`config.mk`:
```
export PLATFORM = ihp-sg13g2
export DESIGN_NAME = pulse_strobe_gen_flat
export DESIGN_NICKNAME = d
export VERILOG_FILES = /design/src/rtl/pulse_strobe_gen_if.sv /design/src/rtl/pulse_strobe_gen.sv /design/src/flat_wrapper.sv
export SDC_FILE = /design/constraint.sdc
export NUM_CORES = 1
export LEC_CHECK = 0
export ABC_AREA = 1
export BUFFER_PORTS_ARGS = -buffer_cell sg13g2_buf_2
export CELL_PAD_IN_SITES_DETAIL_PLACEMENT = 0
export CELL_PAD_IN_SITES_GLOBAL_PLACEMENT = 1
export CORE_MARGIN = 25
export CORE_UTILIZATION = 40
export DETAILED_ROUTE_END_ITERATION = 8
export GPL_TIMING_DRIVEN = 0
export PLACE_DENSITY_LB_ADDON = 0.25
export SLEW_MARGIN = 5
export SYNTH_ARGS = -nofsm -noshare
export SYNTH_HDL_FRONTEND = slang
export SYNTH_SLANG_ARGS = --single-unit
```
`constraint.sdc`:
```
create_clock -name clk_in -period 1.2 [get_ports clk_in]
set_clock_uncertainty 0.2 [all_clocks]
set_input_delay 0.12 -clock clk_in [delete_from_list [all_inputs] [get_ports clk_in]]
set_output_delay 0.12 -clock clk_in [all_outputs]
set_load 0.005 [all_outputs]
```
`src/rtl/pulse_strobe_gen_if.sv`:
```
// pulse_strobe_gen_if: request/status bundle between a sequencer and pulse_strobe_gen.
//   trig_in    : one-cycle start request
//   len_in     : strobe width for the request (0 selects the default width)
//   strobe_out : generated strobe
//   busy_out   : generator is running a request
//   done_out   : one-cycle pulse when the generator returns to idle
//   drop_out   : one-cycle pulse when a request was rejected
// master = sequencer side, slave = generator side.
interface pulse_strobe_gen_if #(
   parameter int CNT_W = 8
);
   logic             trig_in;
   logic [CNT_W-1:0] len_in;
   logic             strobe_out;
   logic             busy_out;
   logic             done_out;
   logic             drop_out;

   modport master (
      output trig_in, len_in,
      input  strobe_out, busy_out, done_out, drop_out
   );

   modport slave (
      input  trig_in, len_in,
      output strobe_out, busy_out, done_out, drop_out
   );
endinterface

```
`src/rtl/pulse_strobe_gen.sv`:
```
// pulse_strobe_gen: converts a one-cycle trigger into a timed level strobe
// (setup gap, L-cycle strobe, hold gap) with busy/done/drop handshake flags.
// Ports:
//   clk_in : system clock, rising edge
//   rst_in : asynchronous reset, active-high
//   bus    : pulse_strobe_gen_if.slave (trig_in, len_in in; strobe/busy/done/drop out)
// All outputs are registers; nothing combinational reaches the interface outputs.
module pulse_strobe_gen #(
   parameter int SETUP_CYC = 1,
   parameter int PULSE_CYC = 4,
   parameter int HOLD_CYC  = 1,
   parameter int CNT_W     = 8
) (
   input  logic              clk_in,
   input  logic              rst_in,
   pulse_strobe_gen_if.slave bus
);

   localparam logic [CNT_W-1:0] SETUP_N = CNT_W'(SETUP_CYC);
   localparam logic [CNT_W-1:0] PULSE_N = CNT_W'(PULSE_CYC);
   localparam logic [CNT_W-1:0] HOLD_N  = CNT_W'(HOLD_CYC);
   localparam logic [CNT_W-1:0] ONE     = CNT_W'(1);

   typedef enum logic [1:0] {IDLE, SETUP, ACTIVE, HOLD} state_t;

   state_t           state;
   logic [CNT_W-1:0] cnt;     // cycles remaining in the current state, counts down to 1
   logic [CNT_W-1:0] len_q;   // strobe width latched at accept
   logic [CNT_W-1:0] len_sel;

   always_comb begin
      len_sel = (bus.len_in == '0) ? PULSE_N : bus.len_in;
   end

   always_ff @(posedge clk_in or posedge rst_in) begin
      if (rst_in) begin
         state          <= IDLE;
         cnt            <= '0;
         len_q          <= '0;
         bus.strobe_out <= 1'b0;
         bus.busy_out   <= 1'b0;
         bus.done_out   <= 1'b0;
         bus.drop_out   <= 1'b0;
      end else begin
         bus.done_out <= 1'b0;
         // busy_out is low only in IDLE, so this also covers the done edge
         bus.drop_out <= bus.trig_in & bus.busy_out;
         case (state)
            IDLE: begin
               if (bus.trig_in) begin
                  len_q        <= len_sel;
                  bus.busy_out <= 1'b1;
                  if (SETUP_CYC > 0) begin
                     state <= SETUP;
                     cnt   <= SETUP_N;
                  end else begin
                     state          <= ACTIVE;
                     cnt            <= len_sel;
                     bus.strobe_out <= 1'b1;
                  end
               end
            end
            SETUP: begin
               if (cnt == ONE) begin
                  state          <= ACTIVE;
                  cnt            <= len_q;
                  bus.strobe_out <= 1'b1;
               end else begin
                  cnt <= cnt - ONE;
               end
            end
            ACTIVE: begin
               // counting down to 1 (not 0) lets L = 2**CNT_W-1 fit without wrap
               if (cnt == ONE) begin
                  bus.strobe_out <= 1'b0;
                  if (HOLD_CYC > 0) begin
                     state <= HOLD;
                     cnt   <= HOLD_N;
                  end else begin
                     state        <= IDLE;
                     cnt          <= '0;
                     bus.busy_out <= 1'b0;
                     bus.done_out <= 1'b1;
                  end
               end else begin
                  cnt <= cnt - ONE;
               end
            end
            HOLD: begin
               if (cnt == ONE) begin
                  state        <= IDLE;
                  cnt          <= '0;
                  bus.busy_out <= 1'b0;
                  bus.done_out <= 1'b1;
               end else begin
                  cnt <= cnt - ONE;
               end
            end
            default: begin
               state <= IDLE;
               cnt   <= '0;
            end
         endcase
      end
   end

endmodule

```
`src/flat_wrapper.sv`:
```
// flat-port wrapper written by rule: the top's interface ports become plain ports
module pulse_strobe_gen_flat 
#(
   parameter int SETUP_CYC = 1,
   parameter int PULSE_CYC = 4,
   parameter int HOLD_CYC  = 1,
   parameter int CNT_W     = 8
)
  (clk_in, rst_in, bus_trig_in, bus_len_in, bus_strobe_out, bus_busy_out, bus_done_out, bus_drop_out);
  pulse_strobe_gen_if #(.CNT_W(CNT_W)) bus_i ();
  input  logic clk_in;
  input  logic rst_in;
  input wire logic [$bits(bus_i.trig_in)-1:0] bus_trig_in;
  input wire logic [$bits(bus_i.len_in)-1:0] bus_len_in;
  output wire logic [$bits(bus_i.strobe_out)-1:0] bus_strobe_out;
  output wire logic [$bits(bus_i.busy_out)-1:0] bus_busy_out;
  output wire logic [$bits(bus_i.done_out)-1:0] bus_done_out;
  output wire logic [$bits(bus_i.drop_out)-1:0] bus_drop_out;
  assign bus_i.trig_in = bus_trig_in;
  assign bus_i.len_in = bus_len_in;
  assign bus_strobe_out = bus_i.strobe_out;
  assign bus_busy_out = bus_i.busy_out;
  assign bus_done_out = bus_i.done_out;
  assign bus_drop_out = bus_i.drop_out;
  pulse_strobe_gen #(.SETUP_CYC(SETUP_CYC), .PULSE_CYC(PULSE_CYC), .HOLD_CYC(HOLD_CYC), .CNT_W(CNT_W)) u_core (.clk_in(clk_in), .rst_in(rst_in), .bus(bus_i));
endmodule
```
## After elaboration in Yosys (flattened, before gate mapping)

Index checks and enable logic that the tools add are counted.
Widths: inputs -> output; s select.

- Register bits: 22
- Input port bits: 11
- Output and inout port bits: 4
- Logic and storage cells: 43

- Add/subtract/negate cells: 1
- Eq/ne operators: 8
- Mux-type cells: 18
- Bitwise logic cells: 1
- Reduce and logical (&&, ||, !) cells: 8

Operators with widths:

| operator | count |
|---|---|
| $mux 8 | 5 |
| $pmux 8 s4 | 1 |
| $eq 8x1->1 const B | 1 |
| $logic_not 8->1 | 1 |
| $mux 2 | 4 |
| $pmux 2 s4 | 1 |
| $sub 8x1->8 const B | 1 |
| $ne 2x1->1 const B | 3 |
| $reduce_and 3->1 | 2 |
| $mux 1 | 5 |
| $eq 2x2->1 const B | 2 |
| $pmux 1 s2 | 2 |
| $reduce_and 4->1 | 1 |
| $reduce_bool 2->1 | 2 |
| $eq 2x1->1 const B | 1 |
| $logic_not 2->1 | 1 |
| $ne 2x2->1 const B | 1 |
| $reduce_and 2->1 | 1 |
| $and 1x1->1 | 1 |

## Logic depth before layout (Yosys ltp)

- Depth in word-level cells: 3
- Depth in mapped cells: 8
- Gate-level depth less buffers: 8

## Least setup slack after synthesis

Ideal clock, no wire load.

- Path type: register to register
- From: reg u_core.cnt[0]
- To: reg u_core.cnt[5]
- Library setup time: 0.118 ns
- Arrival time: 0.782 ns
- Required time: 0.882 ns
- Path slack: 0.101 ns
- Stages on the path, launching flop included: 9
- Path buffers: 0
- Clock period less this slack: 1.099 ns
- Cells stage by stage: dfrbpq_1 > inv_4 > nor2_2 > nand2_2 > nor2_2 > nand3_1 > nor2b_2 > a21oi_1 > nand2b_1

- Word-level cells in the longest chain between the ends: 3

Ends and longest elaborated chain:

| element | RTL line | RTL |
|---|---|---|
| from (decl) | pulse_strobe_gen.sv:27 | `logic [CNT_W-1:0] cnt;` |
| from (signal assigned) | pulse_strobe_gen.sv:58 | `cnt <= len_sel;` |
| from (signal assigned) | pulse_strobe_gen.sv:66 | `cnt <= len_q;` |
| from (signal assigned) | pulse_strobe_gen.sv:69 | `cnt <= cnt - ONE;` |
| $sub 8x1->8 / $eq 8x1->1 (equally long branches) | n/a |  |
| $mux 8, on equally long branches | pulse_strobe_gen.sv:90, pulse_strobe_gen.sv:74, pulse_strobe_gen.sv:64 |  |
| $pmux 8 s4 (*) | pulse_strobe_gen.sv:48 | `case (state)` |

Every way passes the cells marked *; elsewhere a longest branch is shown, timed or not.
A chain may end at the register's enable or synchronous reset.

## Worst setup path after layout

- From: reg u_core.cnt[4]
- To: reg u_core.cnt[1]

- Word-level cells in the longest chain between the ends: 3

Ends and longest elaborated chain:

| element | RTL line |
|---|---|
| $eq 8x1->1 (*) | pulse_strobe_gen.sv:64, pulse_strobe_gen.sv:74, pulse_strobe_gen.sv:90 |
| $mux 8, on equally long branches | pulse_strobe_gen.sv:90, pulse_strobe_gen.sv:74, pulse_strobe_gen.sv:64 |
| $pmux 8 s4 (*) | pulse_strobe_gen.sv:48 |

Marked as above.

==> out/metrics.cfg <==
[outcome]
status = completed

[power_and_ir_drop]
p_sw_frac = 0.136
intPower_mw = 1.13
powerDensity_nw_per_um2 = 505
p_seq_frac = 0.722
ir_drop_uv = 4160
power_mw = 1.31
p_switching_mw = 0.177
p_comb_frac = 0.037
pwr-share-clk = 0.241
p_leak_nw = 149

[sta]
fmax_mhz = 863
slew_headroom = 0.908
setup_slack_ps = 41.5
tns_ps = 0
worst-slew-pin-transition_ps = 231
rsz0062_at_grt = yes
setup_viol = 0
final.period_utilization = 0.965
hold_viol = 0
drv_fanout = 0
slew_violations = 0
period_minus_slack_ps = 1160

[floorplanning]
core.rowCount = 18
num_io_pins = 15
taps = 0
dieHeight_um = 121
initial_utilization = 0.422
die_x_um = 121
fp.dieArea_um2 = 14600
core_area_um2 = 4770

[cts]
cts_buffer_depth = 2
clk_latency_ps = 190
numCtsBuffers = 5
clock_sinks = 22
cts_tree = built
cts_root_buf = buf_4
clkTransAtPathRegs_ps = 40
htree_levels = 2

[critical_path]
r2r_setup_slack_ps = 40
cp-startpoint = u_core.cnt[4]
crit_fanout = 5
cp-end-kind = flop
cp_data_required_time_ps = 1070
cp-start-kind = flop
reg2reg_from = u_core.cnt[4]
worstSetupPathType = flop to flop
cp.arrival_ps = 1030

[global_routing]
grt-ovfl-total = 0
grt_pass1_vias = 999
antenna_found_initial = 0
gr-usage-all-layers = 0.0392
grt_pass1_wl_um = 6130
grt_max_degree = 9

[hold_path]
hold_path_class = input port to async pin

[finish]
final_cell_mix = nand2_1 (30), inv_1 (19), dfrbpq_1 (19), buf_2 (17), buf_1 (16)
layout_commonest_cell = nand2_1
num-nets-final = 195
fin_cells = 184
post_route_cells_drive_above_1_share = 0.245
diodes = 0
syn_to_final_growth_pct = 28.6

[yosys]
syn-num-nets = 144
ys.warnings.count = 1
ys_types = 21
synth-seq-cells = 22
syn_inst = 133
syn_avg_cell_area_um2 = 15.1
yosysSeqAreaShare = 0.535
syn_area_um2 = 2010

[drt]
routed.top_layer = Metal4
vias = 1010
drc_errors = 0
wire_per_inst_um = 22.1
metal4_length_um = 152
wirelength_metal2_um = 2250
dr_wl_metal3_um = 1660
postRouteAntennaNets = 0
drt-vias-per-instance = 5.49
drt_pass1_iterations = 4
wl_um = 4060
first_iter_violations = 103

[place]
place_inst = 152
hpwl_um = 2880
io_buffers = 14
gp_congestion = 0.484
pre_cts_ws_ps = -108

[run]
cap_violations = 0

layout make-up:
class                   instances  area [um^2]
multi-input cells              91          847
flip-flops and latches         22         1080
plain buffers                   1         7.26
fillers                       269         2180
clock inverters                 2         10.9
repair buffers                 44          454
inverters                      19          114
clock buffers                   5         72.6
routing by layer:
metal | up-vias | track usage
Metal5 | - | 0
Metal1 | 554 | -
Metal2 | 438 | 0.102
Metal4 | 0 | 0
Metal3 | 18 | 0.0599
Yosys cell counts:
master    count  share of area
inv_2         1         0.0036
inv_1        17          0.046
nand2b_1      2         0.0090
nor3_2        1         0.0081
dfrbpq_1     22           0.54
a21oi_1       7          0.032
nor4_1        1         0.0054
nand4_1       4          0.022
inv_4         1         0.0054
nor2_1       10          0.036
a22oi_1       4          0.022
buf_1         1         0.0036
nand3_1       8          0.036
nor3_1        2         0.0090
nand2_2       2          0.011
nor2b_2       1         0.0063
nand2_1      30           0.11
mux2_1        2          0.018
o21ai_1      10          0.045
nor2_2        6          0.032
xnor2_1       1         0.0072
kinds of logic (layout without fill, tap and decap cells):
logic type,Yosys count,count (layout),share of synthesized area
AOI/OAI and AO/OA,21,21,0.0981
xor gates and xnor gates,1,1,0.00721
and+or+nand+nor,67,67,0.283
muxes,2,2,0.0180
buffers and inverters,20,71,0.0586
DFF,22,22,0.535
critical path, stage by stage (launching register included):
cell and delay (ps):
dfrbpq_1 210, nor2_2 100, nand2_1 90, nor2_2 100, nand3_1 100, buf_4 110, buf_1 70, o21ai_1 60
power groups by stage:
stage	Sequential (mW)	Clock, mW	Combinational, mW
2_1_floorplan	0.954	0	0.00948
3_3_place_gp	0.954	0	0.0258
3_5_place_dp	0.954	0	0.0298
4_1_cts	0.943	0.325	0.0453
5_1_grt	0.944	0.347	0.0533
6_report	0.945	0.316	0.0482
flip-flops by register name (all words and copies together) (netlist names):
signal                 cells
u_core.bus.busy_out        1
u_core.bus.done_out        1
u_core.bus.drop_out        1
u_core.bus.strobe_out      1
u_core.cnt                 8
u_core.len_q               8
u_core.state               2
through the flow:
stage               area, um^2  hold slack [ps]   util
floorplan                 2010             3.13      -
global placement          2140             71.3  0.449
detailed placement        2180             71.4  0.457
CTS                       2410            -84.9  0.506
global route              2590             70.2  0.543
finish                    2590             55.4  0.543
worst paths after layout:
| kind | end | cells past startpoint |
|---|---|---|
| worst max-delay path | u_core.cnt[1] | 7 |
| worst min-delay path | u_core.cnt[6] | 3 |
| worst max register to register | u_core.cnt[1] | 7 |
| worst min register to register | u_core.bus.drop_out | 2 |
| max in group asynchronous | u_core.len_q[6] | 4 |
| min in group clk_in | u_core.bus.drop_out | 2 |
what timing repair did:
item                       CTS  global route
hold endpoints to repair    10             2
setup buffers                2            14
pin swaps                    2             8
hold buffers                 8             1
setup endpoints to repair   11            15
gates cloned                 0             0
gates resized for setup      1            10
Power figures use the tool's default switching activity.
